File: config.mk
export PLATFORM = asap7
export DESIGN_NAME = lock_buzzer_arbiter_flat
export DESIGN_NICKNAME = d
export VERILOG_FILES = /design/src/rtl/lock_buzzer_if.sv /design/src/rtl/lock_buzzer_arbiter.sv /design/src/flat_wrapper.sv
export SDC_FILE = /design/constraint.sdc
export NUM_CORES = 1
export LEC_CHECK = 0
export BUFFER_PORTS_ARGS = -buffer_cell BUFx2_ASAP7_75t_R
export CORE_AREA = 1 1 13.7 8.9
export CORNER = BC
export CTS_BUF_LIST = BUFx2_ASAP7_75t_R
export CTS_CLUSTER_DIAMETER = 40
export DETAILED_ROUTE_END_ITERATION = 10
export DIE_AREA = 0 0 14.7 9.9
export PLACE_DENSITY = 0.73
export SLEW_MARGIN = 40
export SYNTH_ARGS = -nofsm -noshare
export SYNTH_HDL_FRONTEND = slang
export SYNTH_SLANG_ARGS = --single-unit
File: constraint.sdc
# times in ps, capacitances in fF
create_clock -name clk -period 353 [get_ports clk]
set_clock_uncertainty 20 [all_clocks]
set_input_delay 70.6 -clock clk [delete_from_list [all_inputs] [get_ports clk]]
set_output_delay 70.6 -clock clk [all_outputs]
set_load 0.5 [all_outputs]
File: src/rtl/lock_buzzer_if.sv
// Bus between the keypad/password datapath and the buzzer arbiter.
//
// Signals:
//   en          datapath -> arbiter  buzzer enable; low mutes and aborts
//   req_key     datapath -> arbiter  one-cycle key-press event pulse
//   req_pass    datapath -> arbiter  one-cycle correct-password event pulse
//   req_fail    datapath -> arbiter  one-cycle wrong-password event pulse
//   buzzer      arbiter -> pin       registered square-wave buzzer drive
//   busy        arbiter -> datapath  a tone pattern is running
//   active_src  arbiter -> datapath  00 none, 01 key, 10 pass, 11 fail
//   done        arbiter -> datapath  one-cycle pulse on normal completion
//   dbg_state   arbiter -> observer  raw FSM state encoding
//
// Handshake: requests are fire-and-forget pulses. There is no ready. A pulse
// is either accepted on the edge that samples it or dropped for good. A pulse
// is dropped if en is low, a higher-priority request arrives in the same
// cycle, or a higher-priority pattern is running. Nothing is queued.
interface lock_buzzer_if;
  logic       en;
  logic       req_key;
  logic       req_pass;
  logic       req_fail;
  logic       buzzer;
  logic       busy;
  logic [1:0] active_src;
  logic       done;
  logic [2:0] dbg_state;

  modport master (
    output en, req_key, req_pass, req_fail,
    input  buzzer, busy, active_src, done, dbg_state
  );

  modport slave (
    input  en, req_key, req_pass, req_fail,
    output buzzer, busy, active_src, done, dbg_state
  );
endinterface

File: src/rtl/lock_buzzer_arbiter.sv
// Fixed-priority arbiter for the keypad-lock buzzer. The priority order is
// fail, then pass, then key. It runs a timed tone pattern for the winning
// source and drives the buzzer pin from a register.
//
// Ports:
//   clk  system clock
//   RST  synchronous active-high reset
//   bus  lock_buzzer_if.slave (en, requests in; buzzer, busy, active_src,
//        done, dbg_state out)
//
// Patterns:
//   KEY  : tone with period 2*KEY_HALF, lasting KEY_LEN cycles.
//   PASS : tone with period 2*PASS_HALF, lasting PASS_LEN cycles.
//   FAIL : tone for FAIL_SEG cycles, then silence for FAIL_SEG cycles, then
//          tone for FAIL_SEG cycles. Tone period is 2*FAIL_HALF.
module lock_buzzer_arbiter #(
  parameter int unsigned KEY_HALF  = 50000,
  parameter int unsigned KEY_LEN   = 10000000,
  parameter int unsigned PASS_HALF = 25000,
  parameter int unsigned PASS_LEN  = 30000000,
  parameter int unsigned FAIL_HALF = 100000,
  parameter int unsigned FAIL_SEG  = 5000000
) (
  input  logic          clk,
  input  logic          RST,
  lock_buzzer_if.slave  bus
);

  typedef enum logic [2:0] {
    S_IDLE     = 3'd0,
    S_KEY      = 3'd1,
    S_PASS     = 3'd2,
    S_FAIL_ON1 = 3'd3,
    S_FAIL_GAP = 3'd4,
    S_FAIL_ON2 = 3'd5
  } state_e;

  localparam logic [31:0] KEY_HALF_M1  = 32'(KEY_HALF - 1);
  localparam logic [31:0] KEY_LEN_M1   = 32'(KEY_LEN - 1);
  localparam logic [31:0] PASS_HALF_M1 = 32'(PASS_HALF - 1);
  localparam logic [31:0] PASS_LEN_M1  = 32'(PASS_LEN - 1);
  localparam logic [31:0] FAIL_HALF_M1 = 32'(FAIL_HALF - 1);
  localparam logic [31:0] FAIL_SEG_M1  = 32'(FAIL_SEG - 1);

  state_e      state_q, state_d;
  logic        buzzer_q, buzzer_d;
  logic        done_q, done_d;
  logic [31:0] half_q, half_d;
  logic [31:0] dur_q, dur_d;

  // Priority levels: 0 none, 1 key, 2 pass, 3 fail.
  logic [1:0]  req_lvl;
  logic [1:0]  cur_lvl;
  logic [31:0] half_m1;
  logic [31:0] len_m1;

  always_comb begin
    req_lvl = 2'd0;
    if (bus.req_fail)      req_lvl = 2'd3;
    else if (bus.req_pass) req_lvl = 2'd2;
    else if (bus.req_key)  req_lvl = 2'd1;
  end

  // The running source's level. This also serves as active_src.
  always_comb begin
    cur_lvl = 2'd0;
    half_m1 = FAIL_HALF_M1;
    len_m1  = FAIL_SEG_M1;
    case (state_q)
      S_KEY:  begin cur_lvl = 2'd1; half_m1 = KEY_HALF_M1;  len_m1 = KEY_LEN_M1;  end
      S_PASS: begin cur_lvl = 2'd2; half_m1 = PASS_HALF_M1; len_m1 = PASS_LEN_M1; end
      S_FAIL_ON1, S_FAIL_GAP, S_FAIL_ON2: cur_lvl = 2'd3;
      default: cur_lvl = 2'd0;
    endcase
  end

  always_ff @(posedge clk) begin
    if (RST) begin
      state_q  <= S_IDLE;
      buzzer_q <= 1'b0;
      done_q   <= 1'b0;
      half_q   <= 32'd0;
      dur_q    <= 32'd0;
    end else begin
      state_q  <= state_d;
      buzzer_q <= buzzer_d;
      done_q   <= done_d;
      half_q   <= half_d;
      dur_q    <= dur_d;
    end
  end

  always_comb begin
    state_d  = state_q;
    buzzer_d = buzzer_q;
    done_d   = 1'b0;
    half_d   = half_q;
    dur_d    = dur_q;

    if (!bus.en) begin
      // A mute aborts without a done pulse. It also beats a same-cycle request.
      state_d  = S_IDLE;
      buzzer_d = 1'b0;
      half_d   = 32'd0;
      dur_d    = 32'd0;
    end else if (req_lvl != 2'd0 && req_lvl >= cur_lvl) begin
      // An equal-level request restarts the pattern. A higher-level request
      // preempts the running one. The preempted pattern gets no done pulse.
      case (req_lvl)
        2'd3:    state_d = S_FAIL_ON1;
        2'd2:    state_d = S_PASS;
        default: state_d = S_KEY;
      endcase
      buzzer_d = 1'b1;
      half_d   = 32'd0;
      dur_d    = 32'd0;
    end else begin
      case (state_q)
        S_KEY, S_PASS, S_FAIL_ON1, S_FAIL_ON2: begin
          if (half_q == half_m1) begin
            buzzer_d = ~buzzer_q;
            half_d   = 32'd0;
          end else begin
            half_d = half_q + 32'd1;
          end
          if (dur_q == len_m1) begin
            half_d   = 32'd0;
            dur_d    = 32'd0;
            buzzer_d = 1'b0;
            if (state_q == S_FAIL_ON1) begin
              state_d = S_FAIL_GAP;
            end else begin
              state_d = S_IDLE;
              done_d  = 1'b1;
            end
          end else begin
            dur_d = dur_q + 32'd1;
          end
        end
        S_FAIL_GAP: begin
          buzzer_d = 1'b0;
          half_d   = 32'd0;
          if (dur_q == FAIL_SEG_M1) begin
            // The second tone segment starts high, like a fresh pattern.
            state_d  = S_FAIL_ON2;
            buzzer_d = 1'b1;
            dur_d    = 32'd0;
          end else begin
            dur_d = dur_q + 32'd1;
          end
        end
        default: begin
          state_d  = S_IDLE;
          buzzer_d = 1'b0;
          half_d   = 32'd0;
          dur_d    = 32'd0;
        end
      endcase
    end
  end

  assign bus.buzzer     = buzzer_q;
  assign bus.busy       = (state_q != S_IDLE);
  assign bus.active_src = cur_lvl;
  assign bus.done       = done_q;
  assign bus.dbg_state  = state_q;

endmodule

File: src/flat_wrapper.sv
// flat-port wrapper written by rule: the top's interface ports become plain ports
module lock_buzzer_arbiter_flat 
#(
  parameter int unsigned KEY_HALF  = 50000,
  parameter int unsigned KEY_LEN   = 10000000,
  parameter int unsigned PASS_HALF = 25000,
  parameter int unsigned PASS_LEN  = 30000000,
  parameter int unsigned FAIL_HALF = 100000,
  parameter int unsigned FAIL_SEG  = 5000000
)
  (clk, RST, bus_en, bus_req_key, bus_req_pass, bus_req_fail, bus_buzzer, bus_busy, bus_active_src, bus_done, bus_dbg_state);
  lock_buzzer_if bus_i ();
  input  logic clk;
  input  logic RST;
  input wire logic [$bits(bus_i.en)-1:0] bus_en;
  input wire logic [$bits(bus_i.req_key)-1:0] bus_req_key;
  input wire logic [$bits(bus_i.req_pass)-1:0] bus_req_pass;
  input wire logic [$bits(bus_i.req_fail)-1:0] bus_req_fail;
  output wire logic [$bits(bus_i.buzzer)-1:0] bus_buzzer;
  output wire logic [$bits(bus_i.busy)-1:0] bus_busy;
  output wire logic [$bits(bus_i.active_src)-1:0] bus_active_src;
  output wire logic [$bits(bus_i.done)-1:0] bus_done;
  output wire logic [$bits(bus_i.dbg_state)-1:0] bus_dbg_state;
  assign bus_i.en = bus_en;
  assign bus_i.req_key = bus_req_key;
  assign bus_i.req_pass = bus_req_pass;
  assign bus_i.req_fail = bus_req_fail;
  assign bus_buzzer = bus_i.buzzer;
  assign bus_busy = bus_i.busy;
  assign bus_active_src = bus_i.active_src;
  assign bus_done = bus_i.done;
  assign bus_dbg_state = bus_i.dbg_state;
  lock_buzzer_arbiter #(.KEY_HALF(KEY_HALF), .KEY_LEN(KEY_LEN), .PASS_HALF(PASS_HALF), .PASS_LEN(PASS_LEN), .FAIL_HALF(FAIL_HALF), .FAIL_SEG(FAIL_SEG)) u_core (.clk(clk), .RST(RST), .bus(bus_i));
endmodule
File: asap7_excerpts/config.mk
# Some lines of asap7/config.mk
# The design's config.mk overrides what is set with ?=.
export DONT_USE_CELLS          = *x1p*_ASAP7* *xp*_ASAP7*
export DONT_USE_CELLS          += SDF* ICG*
export IO_PLACER_H             ?= M4
export IO_PLACER_V             ?= M5
export MIN_ROUTING_LAYER       ?= M2
export MIN_CLK_ROUTING_LAYER   ?= M4
export MAX_ROUTING_LAYER       ?= M7
File: asap7_excerpts/tech.lef
# Some lines of asap7/lef/asap7_tech_1x_201209.lef
LAYER M2
  TYPE ROUTING ;
  DIRECTION HORIZONTAL ;
  WIDTH 0.018 ;
  PITCH 0.045 0.036 ;
END M2
LAYER M3
  TYPE ROUTING ;
  DIRECTION VERTICAL ;
  PITCH 0.036 ;
  WIDTH 0.018 ;
END M3
LAYER M4
  TYPE ROUTING ;
  DIRECTION HORIZONTAL ;
  PITCH 0.048 ;
  WIDTH 0.024 ;
END M4
LAYER M5
  TYPE ROUTING ;
  DIRECTION VERTICAL ;
  PITCH 0.048 ;
  WIDTH 0.024 ;
END M5
LAYER M6
  TYPE ROUTING ;
  DIRECTION HORIZONTAL ;
  PITCH 0.064 ;
  WIDTH 0.032 ;
END M6
LAYER M7
  TYPE ROUTING ;
  DIRECTION VERTICAL ;
  PITCH 0.064 ;
  WIDTH 0.032 ;
  TYPE ROUTING ;
  DIRECTION VERTICAL ;
END M7
# Some lines of asap7/lef/asap7sc7p5t_28_R_1x_220121a.lef
SITE asap7sc7p5t
  CLASS CORE ;
  SIZE 0.054 BY 0.270 ;
END asap7sc7p5t
File: asap7_excerpts/setRC.tcl
# Some lines of asap7/setRC.tcl
# Resistance in kohm and capacitance in fF, per um of wire. Final timing uses extracted values instead.
set_layer_rc -layer M2 -resistance 4.62311E-02 -capacitance 1.84542E-01
set_layer_rc -layer M3 -resistance 3.63251E-02 -capacitance 1.53955E-01
set_layer_rc -layer M4 -resistance 2.03083E-02 -capacitance 1.89434E-01
set_layer_rc -layer M5 -resistance 1.93005E-02 -capacitance 1.71593E-01
set_layer_rc -layer M6 -resistance 1.18619E-02 -capacitance 1.76146E-01
set_layer_rc -layer M7 -resistance 1.25311E-02 -capacitance 1.47030E-01
set_wire_rc -signal -resistance 3.23151E-02 -capacitance 1.73323E-01
set_wire_rc -clock -resistance 5.13971E-02 -capacitance 1.44549E-01
File: asap7_excerpts/cells.lib
/* Excerpt of the cell library that the flow read, with its values unchanged. Cells: for some kinds
   of gate, the type with the most instances after synthesis (run 1). It also covers part of the
   worst setup path after synthesis (run 1). Some of that path's arcs have their delay table, in
   full. All files have the units and conditions of the first. Everything else is left out. */
/* asap7/lib/NLDM/asap7sc7p5t_INVBUF_RVT_FF_nldm_220122.lib.gz */
library (asap7sc7p5t_INVBUF_RVT_FF_nldm_211120) {
  delay_model : table_lookup;
  capacitive_load_unit (1,ff);
  leakage_power_unit : "1pW";
  time_unit : "1ps";
  voltage_unit : "1V";
  nom_temperature : 0;
  nom_voltage : 0.77;
  operating_conditions (PVT_0P77V_0C) {
    process : 1;
    temperature : 0;
    voltage : 0.77;
  }
  lu_table_template (delay_template_7x7_x1) {
    variable_1 : input_net_transition;
    variable_2 : total_output_net_capacitance;
  }
  cell (BUFx6f_ASAP7_75t_R) {
    area : 0.1458;
    pin (Y) {
      direction : output;
      function : "A";
      timing () {
        related_pin : "A";
        timing_sense : positive_unate;
        timing_type : combinational;
        cell_fall (delay_template_7x7_x1) {
          index_1 ("5, 10, 20, 40, 80, 160, 320");
          index_2 ("2.88, 5.76, 11.52, 23.04, 46.08, 92.16, 184.32");
          values ( \
            "11.6621, 13.293, 16.0337, 20.8956, 30.1405, 48.369, 84.7359", \
            "13.3651, 14.9841, 17.745, 22.5971, 31.841, 50.0699, 86.4332", \
            "16.4406, 18.0847, 20.795, 25.6444, 34.9128, 53.1437, 89.5148", \
            "20.8547, 22.59, 25.426, 30.38, 39.6808, 57.9089, 94.2168", \
            "27.0463, 28.9333, 31.9833, 37.1106, 46.4456, 64.7215, 101.006", \
            "35.7222, 37.8226, 41.1084, 46.4533, 55.8543, 74.0139, 110.301", \
            "48.2373, 50.5824, 54.2681, 60.1279, 69.7688, 87.9994, 124.265" \
          );
        }
      }
    }
    pin (A) {
      direction : input;
      capacitance : 1.33316;
      rise_capacitance : 1.33316;
      fall_capacitance : 1.32962;
    }
  }
  cell (INVx1_ASAP7_75t_R) {
    area : 0.04374;
    leakage_power () {
      value : 32.6162;
    }
    pin (Y) {
      direction : output;
      function : "!A";
    }
    pin (A) {
      direction : input;
      capacitance : 0.683716;
      rise_capacitance : 0.683678;
      fall_capacitance : 0.683716;
    }
  }
}
/* asap7/lib/NLDM/asap7sc7p5t_SIMPLE_RVT_FF_nldm_211120.lib.gz */
library (asap7sc7p5t_SIMPLE_RVT_FF_nldm_250407) {
  lu_table_template (delay_template_7x7) {
    variable_1 : input_net_transition;
    variable_2 : total_output_net_capacitance;
  }
  cell (AND3x1_ASAP7_75t_R) {
    area : 0.08748;
    cell_leakage_power : 64.4823;
    leakage_power () {
      value : 64.4823;
    }
    pin (Y) {
      direction : output;
      function : "(A * B * C)";
    }
    pin (A) {
      direction : input;
      capacitance : 0.653322;
      rise_capacitance : 0.652422;
      fall_capacitance : 0.653322;
    }
    pin (B) {
      direction : input;
      capacitance : 0.612447;
      rise_capacitance : 0.612447;
      fall_capacitance : 0.601276;
    }
    pin (C) {
      direction : input;
      capacitance : 0.645417;
      rise_capacitance : 0.645417;
      fall_capacitance : 0.633478;
    }
  }
  cell (NAND2x1_ASAP7_75t_R) {
    area : 0.08748;
    cell_leakage_power : 73.0228;
    leakage_power () {
      value : 73.0228;
    }
    pin (Y) {
      direction : output;
      function : "(!A) + (!B)";
    }
    pin (A) {
      direction : input;
      capacitance : 1.07898;
      rise_capacitance : 1.07898;
      fall_capacitance : 1.04531;
    }
    pin (B) {
      direction : input;
      capacitance : 1.08055;
      rise_capacitance : 1.07894;
      fall_capacitance : 1.08055;
    }
  }
  cell (OR4x2_ASAP7_75t_R) {
    area : 0.11664;
    pin (Y) {
      direction : output;
      function : "(A) + (B) + (C) + (D)";
      timing () {
        related_pin : "C";
        timing_sense : positive_unate;
        timing_type : combinational;
        cell_fall (delay_template_7x7) {
          index_1 ("5, 10, 20, 40, 80, 160, 320");
          index_2 ("1.44, 2.88, 5.76, 11.52, 23.04, 46.08, 92.16");
          values ( \
            "31.1404, 34.4198, 39.6615, 48.251, 63.0678, 90.5529, 144.235", \
            "32.0426, 35.3186, 40.5636, 49.1541, 63.989, 91.433, 145.147", \
            "33.772, 37.0467, 42.2917, 50.8846, 65.7045, 93.1941, 146.891", \
            "37.1491, 40.4303, 45.6838, 54.2735, 69.1358, 96.5985, 150.297", \
            "42.4906, 45.891, 51.3268, 60.1022, 75.159, 102.717, 156.422", \
            "51.7701, 55.3121, 60.8943, 69.8834, 85.1029, 112.961, 166.775", \
            "67.8466, 71.6508, 77.6112, 86.9934, 102.537, 130.508, 184.479" \
          );
        }
      }
    }
    pin (A) {
      direction : input;
      capacitance : 0.656953;
      rise_capacitance : 0.656953;
      fall_capacitance : 0.655805;
    }
    pin (B) {
      direction : input;
      capacitance : 0.61397;
      rise_capacitance : 0.602273;
      fall_capacitance : 0.61397;
    }
    pin (C) {
      direction : input;
      capacitance : 0.611683;
      rise_capacitance : 0.599487;
      fall_capacitance : 0.611683;
    }
    pin (D) {
      direction : input;
      capacitance : 0.629715;
      rise_capacitance : 0.616013;
      fall_capacitance : 0.629715;
    }
  }
}
/* asap7/lib/NLDM/asap7sc7p5t_SEQ_RVT_FF_nldm_220123.lib */
library (asap7sc7p5t_SEQ_RVT_FF_nldm_220123) {
  cell (DFFHQNx1_ASAP7_75t_R) {
    area : 0.2916;
    leakage_power () {
      value : 150.698;
    }
    pin (QN) {
      direction : output;
      function : "IQN";
    }
    pin (CLK) {
      direction : input;
      capacitance : 0.52201;
      rise_capacitance : 0.517449;
      fall_capacitance : 0.52201;
    }
    pin (D) {
      direction : input;
      capacitance : 0.62135;
      rise_capacitance : 0.62135;
      fall_capacitance : 0.619256;
    }
    ff (IQN,IQNN) {
      clocked_on : "CLK";
      next_state : "!D";
    }
  }
}
### Word-level counts from Yosys, hierarchy flattened

Cells that the tools add are included.

* output and inout bits: 8
* bits of input ports: 6
* logic and storage cells: 56
* bits in registers: 69

* bitwise gates (word level): 4
* reduce and logical (&&, ||, !) cells: 10
* equality and inequality tests: 13
* $lt $le $gt $ge: 1
* multiplexer cells: 21
* $add $sub $neg: 2

Operator list (number)
* $add 32x1->32 const B: 2
* $mux 32: 2
* $pmux 32 s2: 1
* $pmux 25 s2: 1
* $pmux 17 s2: 1
* $eq 32x17->1: 1
* $eq 32x23->1 const B: 1
* $eq 32x25->1: 1
* $mux 3: 4
* $eq 3x2->1 const B: 2
* $eq 3x3->1 const B: 2
* $mux 1: 6
* $ne 3x1->1 const B: 2
* $pmux 2 s3: 1
* $pmux 3 s2: 1
* $reduce_or 3->1: 2
* $reduce_or 6->1: 1
* $reduce_or 5->1: 1
* $eq 2x2->1 const B: 2
* $mux 2: 2
* $ne 4x1->1 const B: 1
* $not 1->1: 4
* $pmux 2 s2: 1
* $reduce_or 4->1: 1
* 8 further kinds: 8

### Logic depth before layout (Yosys ltp)

Gate-level depths: netlist (run 1).

* word-level depth: 7
* gate-level depth with buffers: 9
* gate-level depth less buffers: 7

### Worst setup path before layout (run 1)

Ideal clock, no wire load.

* path type: register -> register
* start: reg u_core.dur_q[0]
* end: reg u_core.dur_q[31]
* data arrival time: 301.4 ps
* stages on the path, launching flop included: 9
* library setup time: 15.2 ps
* clock period less this slack: 336.7 ps
* buffers on the path: 1
* path slack: 16.3 ps
* path through: DFFHQNx1 OR5x2 OR5x2 OR4x2 OR4x1 BUFx6f OR5x1 XOR2x2 AND3x2

* cells in the longest elaborated chain, start to end: 3

Ends and longest elaborated chain
* start, declared: line lock_buzzer_arbiter.sv:49 `logic [31:0] dur_q, dur_d;`
* start signal, assigned: line lock_buzzer_arbiter.sv:89 `dur_q <= dur_d;`
* $add 32x1->32, or another cell as far along: line lock_buzzer_arbiter.sv:137, lock_buzzer_arbiter.sv:149
* $mux 32 (on tied branches): line lock_buzzer_arbiter.sv:143, lock_buzzer_arbiter.sv:126
* $pmux 32 s2 (*): line lock_buzzer_arbiter.sv:118 `case (state_q)`

Every way passes the cells marked *; elsewhere a longest branch is shown, timed or not.
A chain may end at the register's enable or synchronous reset.

### Worst setup path after layout (run 1)

* start: reg u_core.dur_q[1]
* end: reg u_core.dur_q[31]

Same word-level chain as after synthesis.

### Cells and area after synthesis (run 1), for the excerpt's cell types

Instances and area
* DFFHQNx1: number 69, area of all instances 20.120 µm²
* NAND2x1: number 42, area of all instances 3.674 µm²
* AND3x1: number 41, area of all instances 3.587 µm²
* INVx1: number 35, area of all instances 1.531 µm²
* OR4x2: number 3, area of all instances 0.350 µm²
* BUFx6f: number 1, area of all instances 0.146 µm²
* other types (26): number 210, area of all instances 22.176 µm²
* total: number 401, area of all instances 51.584 µm²

### Slew, load and delay along the worst setup path after synthesis (run 1)

Ideal clock, no wire load.

* path type: register -> register
* clock arrival at the launching flip-flop: 0.0 ps

Arc by arc
* DFFHQNx1: arc CLK -> QN, edges rise -> fall, input transition 0.0 ps, load 4.09 fF, arc delay 43.8 ps
* OR5x2: arc A -> Y, edges fall -> fall, input transition 30.4 ps, load 3.47 fF, arc delay 43.2 ps
* OR5x2: arc D -> Y, edges fall -> fall, input transition 19.6 ps, load 3.51 fF, arc delay 45.6 ps
* OR4x2: arc C -> Y, edges fall -> fall, input transition 19.7 ps, load 4.48 fF, arc delay 39.9 ps
* OR4x1: arc D -> Y, edges fall -> fall, input transition 20.2 ps, load 1.33 fF, arc delay 30.2 ps
* BUFx6f: arc A -> Y, edges fall -> fall, input transition 13.5 ps, load 7.73 fF, arc delay 17.0 ps
* OR5x1: arc E -> Y, edges fall -> fall, input transition 10.1 ps, load 1.68 fF, arc delay 36.4 ps
* XOR2x2: arc B -> Y, edges fall -> rise, input transition 16.7 ps, load 0.65 fF, arc delay 25.9 ps
* AND3x2: arc C -> Y, edges rise -> rise, input transition 6.7 ps, load 0.62 fF, arc delay 19.4 ps

* data arrival time: 301.4 ps
* data required time: 317.8 ps
* path slack: 16.3 ps

==> results of run 1 <==
path summary, 6_finish.rpt:
path | to | slack (ps)
max | u_core.dur_q[31] | 20
min | u_core.half_q[11] | 27
max reg2reg | u_core.dur_q[31] | 20
min reg2reg | u_core.half_q[11] | 27
metal layers:
metal  GRT usage [%]  vias up  part of all wire [%]
M7                 0        -                     0
M6                 0        0                     0
M5              2.00        0                   1.3
M4              2.59       13                   9.3
M3              11.9      187                    39
M2              21.7     1990                    50
M1                 -     1483                     -
layout by cell type (no fill, tap or decap), types with 6 or more instances in the layout:
master	n
BUFx3	9
NAND2x1	42
XOR2x2	12
BUFx2	26
AND3x1	41
OA21x2	6
INVx1	35
DFFHQNx1	69
OR2x2	18
OR5x1	13
XNOR2x2	7
NOR2x1	9
OR3x1	24
AO21x1	9
OR4x1	15
AND4x1	24
AND2x2	14
OAI21x1	13
layout make-up:
cell class / instances / share of cell area, %
clock buffers: 13 / 1.71
clock inverters: 3 / 0.316
well taps: 56 / 2.95
flip-flops and latches: 69 / 36.4
repair buffers: 24 / 3.66
multi-input cells: 284 / 52.2
inverters: 35 / 2.77
critical path, cell delays in order, from the launching register on:
cell and delay [ps]:
DFFHQNx1 49, OR5x2 46, OR5x2 47, OR4x2 41
OR4x1 36, OR5x1 39, XOR2x2 26, AND3x2 20
sequential cells by signal, summed over array words and instances, names as in the netlist:
signal and count:
u_core.bus.buzzer 1, u_core.bus.dbg_state 3, u_core.bus.done 1, u_core.dur_q 32, u_core.half_q 32
where the power goes:
group / switching [W] / internal [W] / leakage, nW
Combinational: 0.0000178 / 0.0000140 / 23.3
Clock: 0.0000990 / 0.0000508 / 0.663
Sequential: 0.000000772 / 0.000293 / 11.4
Total: 0.000118 / 0.000358 / 35.3
cell families after synthesis:
| kind of cell | Yosys count |
|---|---|
| buf+inv | 48 |
| compound gates | 42 |
| simple gates | 223 |
| flops | 69 |
| xor+xnor | 19 |
stage by stage:
step,total power [W],util (%),hold slack [ps],setup WS (ps)
2_1_floorplan,0.000331,-,25.0,16.3
3_3_place_gp,0.000338,56.8,26.0,22.1
3_5_place_dp,0.000338,56.8,26.8,18.6
4_1_cts,0.000478,57.9,27.2,20.6
5_1_grt,0.000490,57.9,28.7,15.5
6_report,0.000476,57.9,27.3,19.7
==> results.cfg, run 1 <==
[timing]
drv_slew = 0
rsz0062_at_grt = false
hold_viol = 0
worst_pin_slew_ps = 94.6
fin_setup_tns_ps = 0
relSlewSlack_pct = 70.4
fin_crit_sh_pct = 94.4
max_freq_mhz = 3000
post-route-min-period_ps = 333
setup_violations = 0

[worst_hold_path]
hold_class = flop to flop
worstHoldStart = u_core.half_q[10]
hold_depth = 2

[cells_and_area]
num_antenna_cells = 0
area.sequential_um2 = 20.1
drive_above_1_share_pct = 28.3
n_fill_cell = 494
area.growth.synth_to_final_pct = 7.29
final_cells = 484
multi_input_area_um2 = 28.9
design_area_um2 = 55.3
num-nets-final = 429

[job]
maxCapViolations = 0

[power_and_ir_drop]
peakVddDrop_mv = 2.22
leakage_nw = 35.3
p_per_area_nw_per_um2 = 8590

[synth]
synthAdderAreaFrac_pct = 0
synth_comb_area_leader = simple AND/OR/NAND/NOR gates
netlist_top_cells_area = DFFHQNx1 39%, NAND2x1 7.1%, AND3x1 7.0%
netlist_area_um2 = 51.6
post-synth-top-count-cell = DFFHQNx1
synth_top_cell_by_area = DFFHQNx1
synth_top_area_share_pct = 39.0
seq_area_frac_synth_pct = 39.0
synth_xor_area_share_pct = 5.91
synth-compound-area-share_pct = 9.10
synth-async-reset-ratio_pct = 0
synth_seq_cells = 69
avgSynthCellArea_um2 = 0.129
ys.flop_type = DFFHQNx1
syn-num-nets = 407
yosysUniqueCellTypes = 32
synth_cells = 401
synth-simple-area-share_pct = 41.0
synth_commonest_cells = 69 x DFFHQNx1, 42 x NAND2x1, 41 x AND3x1, 35 x INVx1
ys.warnings.count = 1

[placed_design]
hpwl_um = 658
dpl_cell_area_um2 = 54.2
dp.cells = 468
place.gp.congestion = 0.568
port-buffer-count = 13

[clock_network]
cts_hold_buf = 0
root_buffer = BUFx2
clk_path_buf_depth = 2
insertion_delay_ps = 46
h-tree-depth = 3
cts_buffers = 9
post_cts_resized = 0
cts_sinks = 69
cts_setup_buffers = 0
cts_tree = built
clk_pin_slew_worst_paths_ps = 23

[route]
drtAntennaViolNets = 0
totalWireLength_um = 889
drt_iter0_drc = 89
wl_m4_um = 83
via_count = 3673
route.m3.wl_um = 349
drc = 0
first_pass_iters = 4
routedWlPerCell_um = 1.84
via_per_inst = 7.59
wl_m2_um = 442

[floorplanning]
die_w_um = 14.7
num_io_pins = 14
initial_utilization_pct = 54.0
die_area_um2 = 146
die_y_um = 9.90
row_count = 28
coreArea_um2 = 95.5

[critical_path]
cp_data_required_time_ps = 371
end_kind = flop
crit_path_start_kind = flop
reg2reg_depth = 7
crit_type = flop to flop
critPathLaunch = u_core.dur_q[1]
arrival_ps = 352
rr_startpoint = u_core.dur_q[1]
path_max_fanout = 6

[global_route]
grt_pass1_wl_um = 1470
first_global_vias = 3197
grt_use_total_pct = 7.73
grt_max_degree = 33
grt_remaining_overflow = 0

[outcome]
status = complete, no violations
(Power assumes the default switching activity.)
==> run 2: changes to the inputs <==
Clock period 353 ps to 380 ps, I/O delays scaled along.
==> results.cfg, run 2 (synthesis results as in run 1) <==
[placed_design]
port-buffer-count = 13
place_ws_ps = 46.8
place.gp.congestion = 0.566
hpwl_um = 643

[floorplanning]
die_y_um = 9.90
die_area_um2 = 146
initial_utilization_pct = 54.0
num_io_pins = 14
die_w_um = 14.7
row_count = 28
coreArea_um2 = 95.5

[route]
drt_iter0_drc = 126
totalWireLength_um = 906
first_pass_iters = 3
drc = 0
routedWlPerCell_um = 1.91
via_count = 3703
via_per_inst = 7.80
drtAntennaViolNets = 0

[power_and_ir_drop]
p_clk_share_pct = 30.5
power_switching_w = 0.000109
power.share.switching_pct = 25.1
peakVddDrop_mv = 2.05
p_seq_share_pct = 63.2
pwr-share-comb_pct = 6.3
finalPower_w = 0.000434
leakage_nw = 34.1
p_int_w = 0.000325
p_per_area_nw_per_um2 = 7960

[critical_path]
reg2reg_slack_ps = 48
reg2reg_to = u_core.dur_q[31]
crit_path_start_kind = flop
end_kind = flop
reg2reg_depth = 7
path_max_fanout = 6
arrival_ps = 350
rr_startpoint = u_core.dur_q[0]
cp_data_required_time_ps = 398
crit_type = flop to flop

[clock_network]
h-tree-depth = 3
clk_path_buf_depth = 2
cts_tree = built
cts_setup_buffers = 0
clk_pin_slew_worst_paths_ps = 22
cts_hold_buf = 0
post_cts_resized = 0
root_buffer = BUFx2
cts_buffers = 9
cts_sinks = 69
insertion_delay_ps = 45

[timing]
rsz0062_at_grt = false
layout_setup_ws_ps = 47.7
max_freq_mhz = 3010
fin_setup_tns_ps = 0
fin_crit_sh_pct = 87.5
hold_viol = 0
post-route-min-period_ps = 332
drv_slew = 0
relSlewSlack_pct = 69.2
setup_violations = 0
worst_pin_slew_ps = 98.5
finalHoldWorstSlack_ps = 27.6

[cells_and_area]
layout_common_cells = 69 x DFFHQNx1, 42 x NAND2x1, 41 x AND3x1, 35 x INVx1
num_antenna_cells = 0
final_common_cell = DFFHQNx1
num-nets-final = 422
drive_above_1_share_pct = 26.7
area.growth.synth_to_final_pct = 5.60

[global_route]
grt_use_total_pct = 7.83
grt_remaining_overflow = 0
grt_pass1_wl_um = 1490
first_global_vias = 3213
grt_max_degree = 33

[outcome]
status = complete, no violations

[job]
maxCapViolations = 0

[worst_hold_path]
hold_class = flop to flop
hold_depth = 2
min_to = u_core.dur_q[4]
worstHoldStart = u_core.dur_q[4]
==> run 2: cell type report <==
| cell class | instances | area, µm² |
|---|---|---|
| multi-input cells | 284 | 28.9 |
| clock buffers | 11 | 0.802 |
| repair buffers | 17 | 1.30 |
| inverters | 35 | 1.53 |
| well taps | 56 | 1.63 |
| flip-flops and latches | 69 | 20.1 |
| clock inverters | 3 | 0.175 |
| fillers | 529 | 41.1 |
==> run 2: per-layer routing <==
metal  wire (µm)  GRT usage, %
M2           435          22.2
M5            11          1.83
M7             0             0
M4            93          2.61
M6             0             0
M3           365          12.1
==> run 2: metrics by stage <==
step / cells / utilization, % / cell area [µm²]
after detailed placement: 461 / 56.0 / 53.5
after global placement: 461 / 56.0 / 53.5
after floorplan: 401 / - / 51.6
after global routing: 475 / 57.0 / 54.5
final: 475 / 57.0 / 54.5
after CTS: 475 / 57.0 / 54.5
==> run 2: how the worst max path moves through the flow <==
stage               startpoint          endpoint  slack [ps]
6_report       u_core.dur_q[0]  u_core.dur_q[31]          48
5_1_grt        u_core.dur_q[0]  u_core.dur_q[31]          41
4_1_cts        u_core.dur_q[0]  u_core.dur_q[31]          49
2_1_floorplan  u_core.dur_q[0]  u_core.dur_q[31]          43
3_5_place_dp   u_core.dur_q[0]  u_core.dur_q[31]          47
3_3_place_gp   u_core.dur_q[0]  u_core.dur_q[31]          50
==> run 2: worst max-delay path, stage by stage, from the launching register on <==
cell and delay (ps):
DFFHQNx1 51, OR5x2 45, OR5x2 48, OR4x2 42
OR4x1 34, OR5x1 38, XOR2x2 26, AND3x2 20
==> run 2: power by group through the flow <==
stage	logic (W)	clock network, W	registers (W)
final	0.0000271	0.000132	0.000274
after global routing	0.0000283	0.000143	0.000274
after CTS	0.0000269	0.000134	0.000274
after detailed placement	0.0000269	0	0.000286
after global placement	0.0000269	0	0.000286
after floorplan	0.0000234	0	0.000284
==> run 3: changes to the inputs <==
Settings changed: ABC_AREA set to 1, CORE_AREA 1 1 13.7 8.9 to 1 1 15 9.7, DIE_AREA 0 0 14.7 9.9 to 0 0 16 10.7, HOLD_SLACK_MARGIN set to 8.0.
==> results.cfg, run 3 <==
[timing]
max_freq_mhz = 2930
finalHoldWorstSlack_ps = 25.7
fin_crit_sh_pct = 89.7
post-route-min-period_ps = 341
relSlewSlack_pct = 67.5
hold_viol = 0
drv_slew = 0
fin_setup_tns_ps = 0
rsz0062_at_grt = false
worst_pin_slew_ps = 104
setup_violations = 0

[power_and_ir_drop]
p_seq_share_pct = 62.7
p_clk_share_pct = 30.7
peakVddDrop_mv = 1.73
p_per_area_nw_per_um2 = 6640
pwr-share-comb_pct = 6.6
power.share.switching_pct = 26.0
power_switching_w = 0.000114
leakage_nw = 39.9
p_int_w = 0.000324

[global_route]
use_m3_pct = 12.4
grtUsagem2_pct = 21.4
grt_pass1_wl_um = 1710
grt_max_degree = 15
grt-busiest-layer = M2
grt_remaining_overflow = 0
globalRoutem4Util_pct = 2.54
grt_use_total_pct = 7.76
first_global_vias = 3646

[cells_and_area]
num-nets-final = 531
layout_common_cells = 107 x NOR2x1, 69 x DFFHQNx1, 61 x INVx1, 61 x NAND2x1, 29 x XOR2x2
drive_above_1_share_pct = 22.5
num_antenna_cells = 0
final_common_cell = NOR2x1
n_fill_cell = 615
area.growth.synth_to_final_pct = 4.05

[synth]
syn-num-nets = 520
synth_top_area_share_pct = 31.8
post-synth-top-count-cell = NOR2x1
ys.flop_type = DFFHQNx1
yosysUniqueCellTypes = 30
ys.warnings.count = 1
synth_cells = 514
synth-async-reset-ratio_pct = 0
synth_commonest_cells = 107 x NOR2x1, 69 x DFFHQNx1, 61 x INVx1, 61 x NAND2x1, 29 x XOR2x2
netlist_top_cells_area = DFFHQNx1 32%, NOR2x1 15%, NAND2x1 8.4%
avgSynthCellArea_um2 = 0.123
seq_area_frac_synth_pct = 31.8
synth_seq_cells = 69
netlist_area_um2 = 63.4
synth_top_cell_by_area = DFFHQNx1

[route]
drt_iter0_drc = 78
drc = 0
totalWireLength_um = 1010
routedWlPerCell_um = 1.71
drtAntennaViolNets = 0
via_count = 3945
first_pass_iters = 3
via_per_inst = 6.69

[floorplanning]
row_count = 31
die_area_um2 = 171
num_io_pins = 14
initial_utilization_pct = 54.3
die_w_um = 16
coreArea_um2 = 117
die_y_um = 10.7

[clock_network]
root_buffer = BUFx2
cts_hold_buf = 0
cts_setup_buffers = 0
cts_tree = built
post_cts_resized = 0
h-tree-depth = 3
insertion_delay_ps = 46
clk_pin_slew_worst_paths_ps = 25
cts_sinks = 69
clk_path_buf_depth = 2
cts_buffers = 9

[placed_design]
port-buffer-count = 13
place.gp.congestion = 0.573
hpwl_um = 796

[job]
maxCapViolations = 0

[critical_path]
cp_data_required_time_ps = 398
arrival_ps = 359
end_kind = flop
crit_type = flop to flop
path_max_fanout = 14
crit_path_start_kind = flop

[worst_hold_path]
hold_class = input pin to flop

[outcome]
status = complete, no violations
## run 3: changes by cell type after synthesis, moves of 17 or more
cell     delta
NOR2x1     +98
NAND2x1    +19
AND3x1     -23
OR3x1      -23
INVx1      +26
XOR2x2     +17
## run 3: cell type report
type / instances / area [µm²] / area share, %
timing repair buffer: 17 / 1.47 / 2.23
clock inverter: 3 / 0.190 / 0.287
multi-input combinational: 361 / 38.4 / 58.3
tap: 62 / 1.81 / 2.74
clock buffer: 11 / 0.802 / 1.22
inverter: 67 / 3.11 / 4.71
sequential: 69 / 20.1 / 30.5
## run 3: per-layer routing
layer | routed length (µm) | up-vias | share of wire (%)
M1 | - | 1643 | -
M2 | 512 | 2137 | 51
M3 | 394 | 149 | 39
M5 | 12 | 0 | 1.2
M6 | 0 | 0 | 0
M4 | 87 | 16 | 8.6
M7 | 0 | - | 0
## run 3: worst paths after layout
kind | cells past startpoint | slack (ps) | to | start
hold / removal | 3 | 26 | u_core.bus.dbg_state[1] | bus_req_fail
setup reg to reg | 12 | 39 | u_core.dur_q[29] | u_core.bus.dbg_state[0]
hold reg to reg | 1 | 26 | u_core.dur_q[0] | u_core.dur_q[0]
setup / recovery | 12 | 39 | u_core.dur_q[29] | u_core.bus.dbg_state[0]
## run 3: stage by stage
stage	util, %	instance area (µm²)	power, W	instances	worst slack (ps)
3_5_place_dp	55.7	64.9	0.000314	576	42.5
3_3_place_gp	55.7	64.9	0.000314	576	46.8
4_1_cts	56.5	65.9	0.000441	590	44.0
6_report	56.5	65.9	0.000438	590	39.1
5_1_grt	56.5	65.9	0.000450	590	26.5
2_1_floorplan	-	63.4	0.000311	514	108
## run 3: critical path, stage by stage (launching register included)
cell,delay [ps]
DFFHQNx1,69
NAND2x2,27
NOR2x2,22
NAND2x1,16
NAND2x1,9
NAND2x1,9
NOR2x1,14
NAND2x1,12
OAI21x1,20
NAND2x2,33
NAND2x2,31
BUFx6f,29
NOR2x1,10
## run 3: logic make-up after synthesis
logic type / count (synthesis) / synth area share, %
simple gates: 276 / 42.8
compound gates: 47 / 8.28
xor+xnor: 38 / 9.62
buf+inv: 84 / 7.59
flops: 69 / 31.8
## run 3: power by group through the flow
stage	sequential, W	combinational [W]	clock, W
after floorplan	0.000284	0.0000266	0
after global placement	0.000286	0.0000287	0
after detailed placement	0.000286	0.0000288	0
after CTS	0.000274	0.0000289	0.000138
after global routing	0.000275	0.0000301	0.000146
final	0.000274	0.0000289	0.000134
